`src/rtl/cmp_arbiter_pkg.sv`:
```
// Shared types for the round-robin comparator arbiter: output-stage state and result flags.
package cmp_arbiter_pkg;

  typedef enum logic {
    StEmpty,
    StFull
  } out_state_e;

  typedef struct packed {
    logic eq;
    logic gt;
    logic lt;
  } cmp_flags_t;

endpackage

```
`src/rtl/cmp4_core.sv`:
```
// Purely combinational unsigned magnitude comparator; the first differing bit from the MSB decides.
module cmp4_core #(
  parameter int unsigned W = 4
) (
  input  logic [W-1:0] a,
  input  logic [W-1:0] b,
  output logic         eq,
  output logic         gt,
  output logic         lt
);

  always_comb begin
    gt = 1'b0;
    lt = 1'b0;
    for (int i = W - 1; i >= 0; i--) begin
      if (!gt && !lt && (a[i] != b[i])) begin
        gt = a[i];
        lt = b[i];
      end
    end
    eq = !gt && !lt;
  end

endmodule

```
`src/rtl/cmp_arbiter.sv`:
```
// Round-robin arbiter feeding one shared comparator into a single-entry registered output stage.
module cmp_arbiter
  import cmp_arbiter_pkg::*;
#(
  parameter int unsigned N_REQ = 4,
  parameter int unsigned W     = 4
) (
  input  logic                       clk,
  input  logic                       rst,
  input  logic [N_REQ-1:0]           req_valid,
  input  logic [N_REQ*W-1:0]         req_a,
  input  logic [N_REQ*W-1:0]         req_b,
  output logic [N_REQ-1:0]           req_ready,
  output logic                       rsp_valid,
  input  logic                       rsp_ready,
  output logic [$clog2(N_REQ)-1:0]   rsp_id,
  output logic                       rsp_eq,
  output logic                       rsp_gt,
  output logic                       rsp_lt
);

  localparam int unsigned IdW = $clog2(N_REQ);

  out_state_e         state_q;
  logic [IdW-1:0]     ptr_q;
  logic [IdW-1:0]     id_q;
  cmp_flags_t         flags_q;

  logic [N_REQ-1:0]   gnt;
  logic [IdW-1:0]     gnt_idx;
  logic               slot_free;
  logic               transfer;
  logic [W-1:0]       sel_a;
  logic [W-1:0]       sel_b;
  cmp_flags_t         cmp_res;

  // Requesters at or above start win first; if none, wrap to the lowest valid index.
  function automatic logic [N_REQ-1:0] rr_pick(input logic [N_REQ-1:0] valid,
                                               input logic [IdW-1:0]   start);
    logic [N_REQ-1:0] upper;
    logic [N_REQ-1:0] pick;
    for (int i = 0; i < N_REQ; i++) begin
      upper[i] = valid[i] && (i >= int'(start));
    end
    if (upper == '0) upper = valid;
    pick = '0;
    for (int i = N_REQ - 1; i >= 0; i--) begin
      if (upper[i]) begin
        pick    = '0;
        pick[i] = 1'b1;
      end
    end
    return pick;
  endfunction

  assign slot_free = (state_q == StEmpty) || rsp_ready;
  assign gnt       = rr_pick(req_valid, ptr_q);
  assign req_ready = (slot_free && !rst) ? gnt : '0;
  assign transfer  = |req_ready;

  always_comb begin
    gnt_idx = '0;
    for (int i = 0; i < N_REQ; i++) begin
      if (gnt[i]) gnt_idx = IdW'(i);
    end
  end

  assign sel_a = req_a[gnt_idx*W +: W];
  assign sel_b = req_b[gnt_idx*W +: W];

  cmp4_core #(
    .W (W)
  ) u_cmp (
    .a  (sel_a),
    .b  (sel_b),
    .eq (cmp_res.eq),
    .gt (cmp_res.gt),
    .lt (cmp_res.lt)
  );

  always_ff @(posedge clk) begin
    if (rst) begin
      state_q <= StEmpty;
      ptr_q   <= '0;
      id_q    <= '0;
      flags_q <= '0;
    end else if (transfer) begin
      // Covers both the EMPTY load and the FULL drain-and-reload in one cycle.
      state_q <= StFull;
      id_q    <= gnt_idx;
      flags_q <= cmp_res;
      ptr_q   <= (gnt_idx == IdW'(N_REQ - 1)) ? '0 : gnt_idx + IdW'(1);
    end else if ((state_q == StFull) && rsp_ready) begin
      state_q <= StEmpty;
    end
  end

  assign rsp_valid = (state_q == StFull);
  assign rsp_id    = id_q;
  assign rsp_eq    = flags_q.eq;
  assign rsp_gt    = flags_q.gt;
  assign rsp_lt    = flags_q.lt;

endmodule

```
`config.mk`:
```
export PLATFORM = ihp-sg13g2
export DESIGN_NAME = cmp_arbiter
export DESIGN_NICKNAME = d
export VERILOG_FILES = /design/src/rtl/cmp_arbiter_pkg.sv /design/src/rtl/cmp4_core.sv /design/src/rtl/cmp_arbiter.sv
export SDC_FILE = /design/constraint.sdc
export NUM_CORES = 1
export LEC_CHECK = 0
export ABC_AREA = 1
export BUFFER_PORTS_ARGS = -buffer_cell sg13g2_buf_2
export CAP_MARGIN = 20
export CELL_PAD_IN_SITES_DETAIL_PLACEMENT = 1
export CELL_PAD_IN_SITES_GLOBAL_PLACEMENT = 1
export CORE_MARGIN = 25
export CORE_UTILIZATION = 30
export CTS_CLUSTER_SIZE = 5
export DETAILED_ROUTE_END_ITERATION = 10
export GPL_ROUTABILITY_DRIVEN = 1
export PLACE_DENSITY = 0.77
export SYNTH_ARGS = -nofsm -noshare
export SYNTH_HDL_FRONTEND = slang
export SYNTH_SLANG_ARGS = --single-unit
```
`constraint.sdc`:
```
create_clock -name clk -period 4.8 [get_ports clk]
set_clock_uncertainty 0.15 [all_clocks]
set_input_delay 0.96 -clock clk [delete_from_list [all_inputs] [get_ports clk]]
set_output_delay 0.96 -clock clk [all_outputs]
set_load 0.02 [all_outputs]
```
==> metrics.log, run 1 <==
[metrics] Antenna diodes: 0
[metrics] row count: 20
[metrics] routed length on Metal2: 2.38 mm
[metrics] Max FO, Critical Path: 5
[metrics] startpoint kind of the worst setup timing path: primary input
[metrics] area of all placed cells without fillers: 2370 um2
[metrics] weighted congestion reported at the end of routability-driven placement: 0.518
[metrics] Vias: 1144
[metrics] setup-violating endpoint count in the final report: 0
[metrics] top area cells in the synthesized netlist: sg13g2_dfrbpq_1 (21%), sg13g2_nand2_1 (20%), sg13g2_nand2_2 (8.1%)
[metrics] Max Cap Violations: 0
[metrics] type of the worst setup path: primary input to primary output
[metrics] register bit count reported by yosys: 8
[metrics] HPWL reported at the end of detailed placement: 4.26 mm
[metrics] Cell variety after synth: 22
[metrics] Post-Synthesis Mean Instance Area: 10.7 um2
[metrics] data arrival at the endpoint of the critical path: 1690 ps
[metrics] overall die area: 16700 um2
[metrics] count of final hold-check violations: 0
[metrics] Resized Gates After CTS: 0
[metrics] number of max-fanout violations in the final report: 0
[metrics] number of buffers on the longest clock path: 2
[metrics] pwr dens: 105 nW/um2
[metrics] worst hold path class: flop to flop
[metrics] final max-slew violation count: 0
[metrics] count of buffering cells on the critical path with inverters included: 3
[metrics] via count of the first global-routing pass: 1280
[metrics] well tap count: 0
[metrics] CP cell instances: buf_2 -> nand2_2 -> nand2_2 -> a21oi_2 -> nor2_1 -> inv_1 -> nor3_1 -> buf_2
[metrics] most frequent cells in the layout: sg13g2_nand2_1 (51), sg13g2_buf_2 (48), sg13g2_nor2_1 (15)
[metrics] number of iterations in the first detailed-routing pass: 4
[metrics] Synth area leader: sg13g2_dfrbpq_1
[metrics] initial antenna violation count: 0
[metrics] relative area change from synthesis to final layout: 26.1%
[metrics] Fillers: 491
[metrics] most common library cell in the layout ignoring fill and taps: sg13g2_nand2_1
[metrics] total number of yosys warnings: 1
[metrics] run status: completed
[metrics] post-route clock period utilization: 58.3%
[metrics] combined area of the multi-input logic cells: 1290 um2
[metrics] nature of the critical path endpoint: primary output
[metrics] die height: 129 um
[metrics] all-layer global routing usage: 3.99%
[metrics] top achievable clock speed: 0.357 GHz
[metrics] Setup Buffers After CTS: 0
[metrics] post-synthesis cell area: 1880 um2
[metrics] global route overflow: 0
[metrics] Seq/Total Area, Yosys: 20.8%
[metrics] peak ir drop on the vdd network: 549 uV
[metrics] setup repair after global routing missed its margin: no
[metrics] post-synthesis cell count: 176
[metrics] I/O pin count: 49
[metrics] routed wl Metal4: 11 um
[metrics] post-cts hold buffer count: 0
[metrics] number of nets in the layout: 277
[metrics] clock buffer count from CTS: 3
[metrics] clock sink total: 8
[metrics] Main synth FF type: sg13g2_dfrbpq_1
[metrics] number of buffers added on ports: 48
[metrics] global-route wire length before repair: 7.43 mm
[metrics] worst-path cell with the longest stage delay: sg13g2_buf_2
[metrics] detailed-route DRC error count: 0
[metrics] setup tns final: 0 ps
[metrics] First DRT Iteration DRCs: 32
[metrics] per-cell routed wire length: 20.3 um
[metrics] level count of the clock H-tree: 1
[metrics] Detail Route Metal3 WL: 2.39 mm
[metrics] pin count of the biggest net entering global routing: 9
[metrics] clock tree from TritonCTS: done
[metrics] number of nets with antenna violations after detailed routing: 0
[metrics] Initial Utilization: 31.6%
[metrics] clock slew at the register clock pins of the worst setup and hold paths: 30 ps
[metrics] power after layout: 0.000250 W
[metrics] total wire length: 4.79 mm
[metrics] fraction of final layout cells sized beyond drive strength 1: 35.2%
[metrics] static leakage: 208 nW
[metrics] highest metal layer with signal wires: Metal4
[metrics] number of vias per cell: 4.85
[metrics] clock period minus worst slack: 2800 ps
[metrics] core outline area: 5950 um2
[metrics] Placement Cell Area: 2330 um2
[metrics] insertion delay to the later sink of the worst-skew pair: 160 ps
[metrics] share of the synthesized area in the top cell type: 20.8%
[metrics] sequential cell area: 392 um2
[metrics] clock tree root driver cell: sg13g2_buf_4
[metrics] CP Data Required Time: 3690 ps
[metrics] die width: 129 um
[metrics] worst-margin pin slew: 253 ps
[metrics] Worst slew margin: 89.9%
[metrics] largest delay contributor family on the critical path: simple AND/OR/NAND/NOR gates
[metrics] Max stage delay on crit path: 140 ps
state kept, by name, summed over array words and instances, names as in the netlist:
name,count
rsp_eq,1
rsp_gt,1
ptr_q,2
rsp_valid,1
rsp_id,2
rsp_lt,1
kinds of logic after synthesis:
group | count (synthesis) | synth area share (%)
other | 1 | 0.386
flip-flops | 8 | 20.8
AND/OR/NAND/NOR | 125 | 57.8
AO/OA/AOI/OAI | 20 | 10.7
buffers and inverters | 22 | 10.3
where the power goes:
part	total, W	switching, W	internal [W]
Combinational	0.000109	0.0000621	0.0000465
Sequential	0.000105	0.00000353	0.000102
Clock	0.0000364	0.0000134	0.0000228
Total	0.000250	0.0000790	0.000171
area by class of cell:
cell class,instances,area share (%)
Tie cell,8,2.45
Sequential cell,8,16.5
Multi-Input combinational cell,145,54.3
Inverter,17,4.43
Timing Repair Buffer,55,20.5
Clock buffer,3,1.83
metal layers:
| metal | global-route usage, % | vias up |
|---|---|---|
| Metal5 | 0 | - |
| Metal4 | 0 | 0 |
| Metal3 | 7.15 | 4 |
| Metal2 | 8.98 | 468 |
| Metal1 | - | 672 |
per-stage QoR:
| step | cells | hold WS, ps | util (%) | setup slack (ps) |
|---|---|---|---|---|
| 2_1_floorplan | 183 | 151 | - | 2150 |
| 3_3_place_gp | 233 | 151 | 39.1 | 1960 |
| 3_5_place_dp | 233 | 155 | 39.1 | 1890 |
| 4_1_cts | 236 | 169 | 39.9 | 1990 |
| 5_1_grt | 236 | 186 | 39.9 | 1870 |
| 6_report | 236 | 162 | 39.9 | 2000 |
worst register-to-register path: cells and delay by family, from the launching register on:
family / cells / stage delay [ps]
flops: 1 / 250
buf+inv: 4 / 650
simple gates: 14 / 820
compound gates: 2 / 180
cells in the mapped netlist (all sizes together) (2+ instances only):
| cell type | instances |
|---|---|
| nand2b | 8 |
| nand2 | 65 |
| inv | 17 |
| nand3 | 12 |
| a22oi | 2 |
| dfrbpq | 8 |
| nor2 | 19 |
| buf | 5 |
| a21oi | 16 |
| nor2b | 13 |
| nor3 | 8 |
| o21ai | 2 |
final timing paths:
kind	startpoint	endpoint	slack, ps	cells past startpoint
worst max-delay path	req_valid[2]	req_ready[2]	2000	8
worst min-delay path	rsp_id[0]	rsp_id[0]	160	2
worst max register to register	ptr_q[1]	rsp_eq	2630	20
worst min register to register	rsp_id[0]	rsp_id[0]	160	2
(Power assumes the default switching activity.)
==> run 2, diff against run 1 <==
--- a/config.mk
+++ b/config.mk
@@ -5,7 +5,7 @@
 export SDC_FILE = /design/constraint.sdc
 export NUM_CORES = 1
 export LEC_CHECK = 0
-export ABC_AREA = 1
+export ABC_AREA = 0
 export BUFFER_PORTS_ARGS = -buffer_cell sg13g2_buf_2
 export CAP_MARGIN = 20
 export CELL_PAD_IN_SITES_DETAIL_PLACEMENT = 1
@@ -15,7 +15,7 @@
 export CTS_CLUSTER_SIZE = 5
 export DETAILED_ROUTE_END_ITERATION = 10
 export GPL_ROUTABILITY_DRIVEN = 1
-export PLACE_DENSITY = 0.77
+export PLACE_DENSITY = 0.78
 export SYNTH_ARGS = -nofsm -noshare
 export SYNTH_HDL_FRONTEND = slang
 export SYNTH_SLANG_ARGS = --single-unit
==> constraint.sdc (replaced) <==
create_clock -name clk -period 2.7 [get_ports clk]
set_clock_uncertainty 0.15 [all_clocks]
set_input_delay 0.54 -clock clk [delete_from_list [all_inputs] [get_ports clk]]
set_output_delay 0.54 -clock clk [all_outputs]
set_load 0.02 [all_outputs]
==> run 2 against run 1 <==
- sequential share of layout area is 3.0 points higher
- worst hold slack got worse by 2.1 ps
- first-iteration DRC count up 9.4%
- global-route usage increased by 0.33 points
- combinational power up 39%
- clock-buffer cell count did not move
- wire length fell by 7.1%
- sequential power grew 74%
- setup slack worse by 1400 ps
- via count decreased by 22%
- final area decreased by 15%
- synthesized cell count is 43% lower
==> metrics.log, run 2 <==
[metrics] count of buffering cells on the critical path with inverters included: 3 (unchanged)
[metrics] pin count of the biggest net entering global routing: 9 (unchanged)
[metrics] Setup Buffers After CTS: 0 (unchanged)
[metrics] register bit count reported by yosys: 8 (unchanged)
[metrics] post-cts hold buffer count: 0 (unchanged)
[metrics] destination of the worst register-to-register timing path: rsp_eq
[metrics] Max FO, Critical Path: 8 (+3)
[metrics] insertion delay to the later sink of the worst-skew pair: 160 ps (about the same)
[metrics] clock slew at the register clock pins of the worst setup and hold paths: 30 ps (about the same)
[metrics] top achievable clock speed: 0.473 GHz
[metrics] Placed Cells incl. Taps: 157 (-33%)
[metrics] weighted congestion reported at the end of routability-driven placement: 0.579 (+12%)
[metrics] Initial Utilization: 31.3% (-0.27 points)
[metrics] count of final hold-check violations: 0 (unchanged)
[metrics] relative area change from synthesis to final layout: 35.6%
[metrics] clock period minus worst slack: 2110 ps
[metrics] combined area of the multi-input logic cells: 983 um2 (-24%)
[metrics] most common library cell in the layout ignoring fill and taps: sg13g2_buf_2
[metrics] hold path cells: 2 (unchanged)
[metrics] fraction of final layout cells sized beyond drive strength 1: 36.3% (+1.1 points)
[metrics] Max Cap Violations: 0 (unchanged)
[metrics] worst r2r src: ptr_q[0]
[metrics] well tap count: 0 (unchanged)
[metrics] post-route clock period utilization: 78.2%
[metrics] final max-slew violation count: 0 (unchanged)
[metrics] number of vias per cell: 5.60 (+16%)
[metrics] First DRT Iteration DRCs: 35 (+9.4%)
[metrics] core outline area: 4740 um2 (-20%)
[metrics] pwr dens: 199 nW/um2 (+88%)
[metrics] Reg2Reg Setup Slack: 700 ps (-1930 ps)
[metrics] via count of the first global-routing pass: 1026 (-20%)
[metrics] Max stage delay on crit path: 320 ps (+180 ps)
[metrics] count of placed standard cells in the final layout, fillers left out: 160 (-32%)
[metrics] level count of the clock H-tree: 1 (unchanged)
[metrics] sequential cell area: 392 um2 (unchanged)
[metrics] per-cell routed wire length: 27.8 um (+37%)
[metrics] Detail Route Metal3 WL: 2.37 mm (-1.0%)
[metrics] launch instance of the worst min-delay path: rsp_lt
[metrics] worst-path cell with the longest stage delay: sg13g2_buf_1
[metrics] initial antenna violation count: 0 (unchanged)
[metrics] setup-violating endpoint count in the final report: 0 (unchanged)
[metrics] top area cells in the synthesized netlist: sg13g2_dfrbpq_1 (26%), sg13g2_mux4_1 (21%), sg13g2_inv_1 (4.8%)
[metrics] global-route wire length before repair: 6.88 mm (-7.4%)
[metrics] HPWL reported at the end of detailed placement: 3.93 mm (-7.8%)
[metrics] overall die area: 14500 um2 (-13%)
[metrics] Synth area leader: sg13g2_dfrbpq_1
[metrics] clock buffer count from CTS: 3 (unchanged)
[metrics] Cell variety after synth: 27 (+23%)
[metrics] number of buffers on the longest clock path: 2 (unchanged)
[metrics] post-synthesis cell count: 100 (-43%)
[metrics] all-layer global routing usage: 4.31% (+0.33 points)
[metrics] Seq/Total Area, Yosys: 26.4% (+5.6 points)
[metrics] die height: 120 um (-6.9%)
[metrics] worst hold path class: flop to flop
[metrics] Antenna diodes: 0 (unchanged)
[metrics] data arrival at the endpoint of the critical path: 1990 ps (+300 ps)
[metrics] I/O pin count: 49 (unchanged)
[metrics] largest delay contributor family on the critical path: buffers and inverters
[metrics] Fillers: 372 (-24%)
[metrics] Main synth FF type: sg13g2_dfrbpq_1
[metrics] run status: completed
[metrics] row count: 18 (-10%)
[metrics] share of the synthesized area in the top cell type: 26.4% (+5.6 points)
[metrics] nature of the critical path endpoint: flop
[metrics] clock tree from TritonCTS: done
[metrics] Resized Gates After CTS: 0 (unchanged)
[metrics] post-synthesis cell area: 1480 um2 (-21%)
[metrics] setup tns final: 0 ps (unchanged)
[metrics] routed wl Metal4: 16 um (+45%)
[metrics] setup repair after global routing missed its margin: no
[metrics] Post-Synthesis Mean Instance Area: 14.8 um2 (+39%)
[metrics] clock tree root driver cell: sg13g2_buf_4
[metrics] number of nets with antenna violations after detailed routing: 0 (unchanged)
[metrics] routed length on Metal2: 2.06 mm (-13%)
[metrics] detailed-route DRC error count: 0 (unchanged)
[metrics] total wire length: 4.45 mm (-7.1%)
[metrics] most numerous cell in the Yosys netlist: sg13g2_inv_1
[metrics] most frequent cells in the layout: sg13g2_buf_2 (48), sg13g2_inv_1 (13), sg13g2_mux4_1 (8), sg13g2_dfrbpq_1 (8), sg13g2_tiehi (8)
[metrics] commonest cells in the synthesized netlist: sg13g2_inv_1 (13), sg13g2_dfrbpq_1 (8), sg13g2_mux4_1 (8)
[metrics] global route overflow: 0 (unchanged)
[metrics] number of max-fanout violations in the final report: 0 (unchanged)
[metrics] end of the worst hold path: rsp_lt
[metrics] startpoint kind of the worst setup timing path: primary input
[metrics] depth of the worst register-to-register path: 10 (-50%)
[metrics] total number of yosys warnings: 1 (unchanged)
[metrics] Worst slew margin: 86.5% (-3.4 points)
[metrics] CP cell instances: buf_2 -> nand2b_2 -> o21ai_1 -> a221oi_1 -> buf_1 -> buf_1 -> mux4_1 -> nor2b_1 -> nor2_1 -> nand3_1 -> o21ai_1
[metrics] clock sink total: 8 (unchanged)
[metrics] static leakage: 161 nW (-23%)
[metrics] number of buffers added on ports: 48 (unchanged)
[metrics] type of the worst setup path: primary input to flop
[metrics] worst-margin pin slew: 339 ps (+86.5 ps)
[metrics] CP Data Required Time: 2580 ps (-1110 ps)
[metrics] number of iterations in the first detailed-routing pass: 4 (unchanged)
[metrics] number of nets in the layout: 201 (-27%)
[metrics] Vias: 896 (-22%)
[metrics] die width: 120 um (-6.9%)
[metrics] peak ir drop on the vdd network: 556 uV (+1.2%)
-- run 2: cell types whose count changed in the layout (fill, tap and decap cells not counted), moves of 4 or more --
cell / change
sg13g2_and3_1: +4
sg13g2_nand3_1: -6
sg13g2_nor2_1: -9
sg13g2_a21oi_1: -6
sg13g2_nor2_2: -4
sg13g2_nor3_1: -5
sg13g2_nand2_2: -14
sg13g2_nand2_1: -46
sg13g2_mux4_1: +8
-- run 2: cell families after synthesis --
group	after synthesis	share of synthesized area [%]
buf+inv	15	6.85
other cells	1	0.489
simple gates	46	30.0
compound gates	22	15.8
flops	8	26.4
mux	8	20.5
-- run 2: per-layer routing --
| metal | global-route usage, % | vias up | share of wire [%] |
|---|---|---|---|
| Metal2 | 9.31 | 406 | 46 |
| Metal3 | 8.04 | 5 | 53 |
| Metal5 | 0 | - | 0 |
| Metal1 | - | 485 | - |
| Metal4 | 0 | 0 | 0.36 |
-- run 2: worst min-delay path: stages (launching register included) --
cell             delay, ps
sg13g2_dfrbpq_1        180
sg13g2_nand2b_1         40
sg13g2_a22oi_1          50
-- run 2: report_power, final --
part	internal (W)	total [W]	switching (W)
logic	0.0000817	0.000152	0.0000702
clock network	0.0000405	0.0000652	0.0000245
registers	0.000176	0.000183	0.00000645
total	0.000298	0.000400	0.000101
-- run 2: how the worst max path moves through the flow --
stage	slack [ps]	endpoint	start	cells after the start
after floorplan	840	rsp_gt	req_valid[2]	9
after global placement	490	rsp_lt	req_valid[2]	10
after detailed placement	430	rsp_gt	req_valid[2]	10
after CTS	600	rsp_eq	req_valid[2]	11
after global routing	450	rsp_gt	req_valid[2]	10
final	590	rsp_eq	req_valid[2]	11
-- run 2: metrics by stage --
stage | hold slack, ps | area, um2 | util (%) | setup slack [ps] | total power [W]
CTS | 162 | 2010 | 42.5 | 596 | 0.000403
global placement | 144 | 1970 | 41.6 | 492 | 0.000332
global route | 171 | 2010 | 42.5 | 445 | 0.000423
floorplan | 184 | 1530 | - | 840 | 0.000289
detailed placement | 150 | 1970 | 41.6 | 430 | 0.000337
finish | 160 | 2010 | 42.5 | 588 | 0.000400
-- run 2: cell type report --
type / instances / share of cell area [%]
tie cells: 8 / 2.89
clock buffers: 3 / 2.16
inverters: 13 / 3.52
flip-flops and latches: 8 / 19.5
repair buffers: 52 / 23.1
multi-input cells: 76 / 48.9
==> run 3, diff against run 2 <==
--- a/config.mk
+++ b/config.mk
@@ -15,7 +15,7 @@
 export CTS_CLUSTER_SIZE = 5
 export DETAILED_ROUTE_END_ITERATION = 10
 export GPL_ROUTABILITY_DRIVEN = 1
-export PLACE_DENSITY = 0.78
+export PLACE_DENSITY = 0.81
 export SYNTH_ARGS = -nofsm -noshare
 export SYNTH_HDL_FRONTEND = slang
 export SYNTH_SLANG_ARGS = --single-unit
==> constraint.sdc (replaced) <==
create_clock -name clk -period 1.9 [get_ports clk]
set_clock_uncertainty 0.15 [all_clocks]
set_input_delay 0.38 -clock clk [delete_from_list [all_inputs] [get_ports clk]]
set_output_delay 0.38 -clock clk [all_outputs]
set_load 0.02 [all_outputs]
==> run 3 against run 2 <==
- critical endpoint is now req_ready[2]
- critical path depth fell by 2
- via count rose by 1.7%
- global-route usage rose by 0.13 points
==> metrics.log, run 3 (synthesis gave the netlist of run 2 again) <==
[metrics] destination of the worst register-to-register timing path: rsp_eq
[metrics] worst-margin pin slew: 260 ps (-78.7 ps)
[metrics] type of the worst setup path: primary input to primary output
[metrics] pin count of the biggest net entering global routing: 9 (unchanged)
[metrics] clock tree from TritonCTS: done
[metrics] number of buffers added on ports: 48 (unchanged)
[metrics] detailed-route DRC error count: 0 (unchanged)
[metrics] pwr dens: 278 nW/um2 (+40%)
[metrics] launch instance of the worst min-delay path: rsp_lt
[metrics] worst r2r src: ptr_q[0]
[metrics] setup-violating endpoint count in the final report: 0 (unchanged)
[metrics] number of max-fanout violations in the final report: 0 (unchanged)
[metrics] final max-slew violation count: 0 (unchanged)
[metrics] level count of the clock H-tree: 1 (unchanged)
[metrics] Setup Buffers After CTS: 0 (unchanged)
[metrics] weighted congestion reported at the end of routability-driven placement: 0.584 (+0.88%)
[metrics] sequential cell fraction of total power: 44.7% (-1.0 points)
[metrics] well tap count: 0 (unchanged)
[metrics] nature of the critical path endpoint: primary output
[metrics] area of all placed cells without fillers: 2070 um2 (+3.1%)
[metrics] fraction of final layout cells sized beyond drive strength 1: 36.1% (-0.11 points)
[metrics] post-route clock period utilization: 92.5%
[metrics] die width: 120 um (unchanged)
[metrics] run status: completed
[metrics] power after layout: 0.000577 W (+44%)
[metrics] clock sink total: 8 (unchanged)
[metrics] Post-Route Utilization: 43.8% (+1.3 points)
[metrics] hold path cells: 2 (unchanged)
[metrics] clock period minus worst slack: 1760 ps
[metrics] clock buffer count from CTS: 3 (unchanged)
[metrics] Max Cap Violations: 0 (unchanged)
[metrics] number of iterations in the first detailed-routing pass: 4 (unchanged)
[metrics] insertion delay to the later sink of the worst-skew pair: 160 ps (about the same)
[metrics] setup repair after global routing missed its margin: no
[metrics] depth of the worst register-to-register path: 10 (unchanged)
[metrics] clock tree root driver cell: sg13g2_buf_4
[metrics] worst hold path class: flop to flop
[metrics] Antenna diodes: 0 (unchanged)
[metrics] initial antenna violation count: 0 (unchanged)
[metrics] clock network fraction of total power: 16.7% (+0.4 points)
[metrics] die height: 120 um (unchanged)
[metrics] per-cell routed wire length: 27.0 um (-3.1%)
[metrics] total wire length: 4.47 mm (+0.58%)
[metrics] Reg2Reg Setup Slack: 200 ps (-500 ps)
[metrics] First DRT Iteration DRCs: 54 (+54%)
[metrics] startpoint kind of the worst setup timing path: primary input
[metrics] Placement Cell Area: 2030 um2 (+3.0%)
[metrics] Worst slew margin: 89.6% (+3.1 points)
[metrics] Vias: 911 (+1.7%)
[metrics] via count of the first global-routing pass: 1106 (+7.8%)
[metrics] I/O pin count: 49 (unchanged)
[metrics] all-layer global routing usage: 4.44% (+0.13 points)
[metrics] top achievable clock speed: 0.569 GHz
[metrics] Initial Utilization: 31.3% (unchanged)
[metrics] global-route wire length before repair: 7.11 mm (+3.3%)
[metrics] peak ir drop on the vdd network: 3010 uV (+440%)
[metrics] row count: 18 (unchanged)
[metrics] number of nets with antenna violations after detailed routing: 0 (unchanged)
[metrics] end of the worst hold path: rsp_lt
[metrics] most frequent cells in the layout: sg13g2_buf_2 (49), sg13g2_inv_1 (13)
[metrics] sw frac: 25.4% (+0.13 points)
[metrics] CP Data Required Time: 1370 ps (-1210 ps)
[metrics] cell internal power dissipation: 0.000430 W (+44%)
[metrics] number of nets in the layout: 207 (+3.0%)
[metrics] static leakage: 162 nW (+0.59%)
[metrics] Max FO, Critical Path: 6 (-2)
[metrics] count of final hold-check violations: 0 (unchanged)
[metrics] combinational share of power: 38.6% (+0.6 points)
[metrics] number of vias per cell: 5.49 (-2.0%)
[metrics] global route overflow: 0 (unchanged)
[metrics] most common library cell in the layout ignoring fill and taps: sg13g2_buf_2
[metrics] clock slew at the register clock pins of the worst setup and hold paths: 30 ps (about the same)
[metrics] net switching power: 0.000147 W (+45%)
[metrics] HPWL reported at the end of detailed placement: 3.94 mm (+0.21%)
[metrics] data arrival at the endpoint of the critical path: 1230 ps (-760 ps)
[metrics] core outline area: 4740 um2 (unchanged)
[metrics] overall die area: 14500 um2 (unchanged)
[metrics] number of buffers on the longest clock path: 2 (unchanged)
[metrics] relative area change from synthesis to final layout: 39.7%
[run 3: through the flow]
step	std cells	setup slack (ps)	hold WS [ps]	TNS, ps
global placement	163	54.9	143	0
detailed placement	163	-3.75	146	-3.75
CTS	166	92.4	159	0
global route	166	40.8	177	0
finish	166	143	156	0
floorplan	107	200	184	0
[run 3: power by group through the flow]
stage	combinational, W	sequential (W)	clock [W]
final	0.000223	0.000258	0.0000964
after global routing	0.000247	0.000259	0.000106
after CTS	0.000225	0.000258	0.0000985
after detailed placement	0.000224	0.000260	0
after global placement	0.000218	0.000259	0
after floorplan	0.000144	0.000267	0
[run 3: layer usage]
metal / vias up / global-route usage (%) / routed length (um)
Metal3: 17 / 7.84 / 2270
Metal2: 392 / 10.2 / 2100
Metal5: - / 0 / 0
Metal1: 502 / - / -
Metal4: 0 / 0 / 95
[run 3: critical path, stage by stage]
cell and delay, ps:
sg13g2_buf_2 70, sg13g2_buf_2 100, sg13g2_nor2b_1 120, sg13g2_o21ai_1 70, sg13g2_nand2_1 50, sg13g2_a22oi_1 90
sg13g2_nor2b_1 90, sg13g2_and3_1 150, sg13g2_buf_2 110
[run 3: worst max path at each step]
| stage | start | endpoint | slack (ps) | cells after the start |
|---|---|---|---|---|
| floorplan | req_valid[2] | rsp_gt | 200 | 9 |
| detailed placement | req_valid[1] | rsp_eq | -4 | 11 |
| global route | req_valid[2] | req_ready[2] | 40 | 9 |
| finish | req_valid[2] | req_ready[2] | 140 | 9 |
| global placement | req_valid[1] | rsp_eq | 50 | 11 |
| CTS | req_valid[2] | req_ready[2] | 90 | 9 |
[run 3: timing repair]
action,4_1_cts,5_1_grt
resized for setup,0,1
hold buffers,0,0
endpoints found under the setup margin,0,1
[run 3: cell type report]
class / instances / area [um2]
sequential: 8 / 392
inverter: 13 / 70.8
tie: 8 / 58.1
timing repair buffer: 58 / 526
multi-input combinational: 76 / 983
clock buffer: 3 / 43.5
fill: 359 / 2660
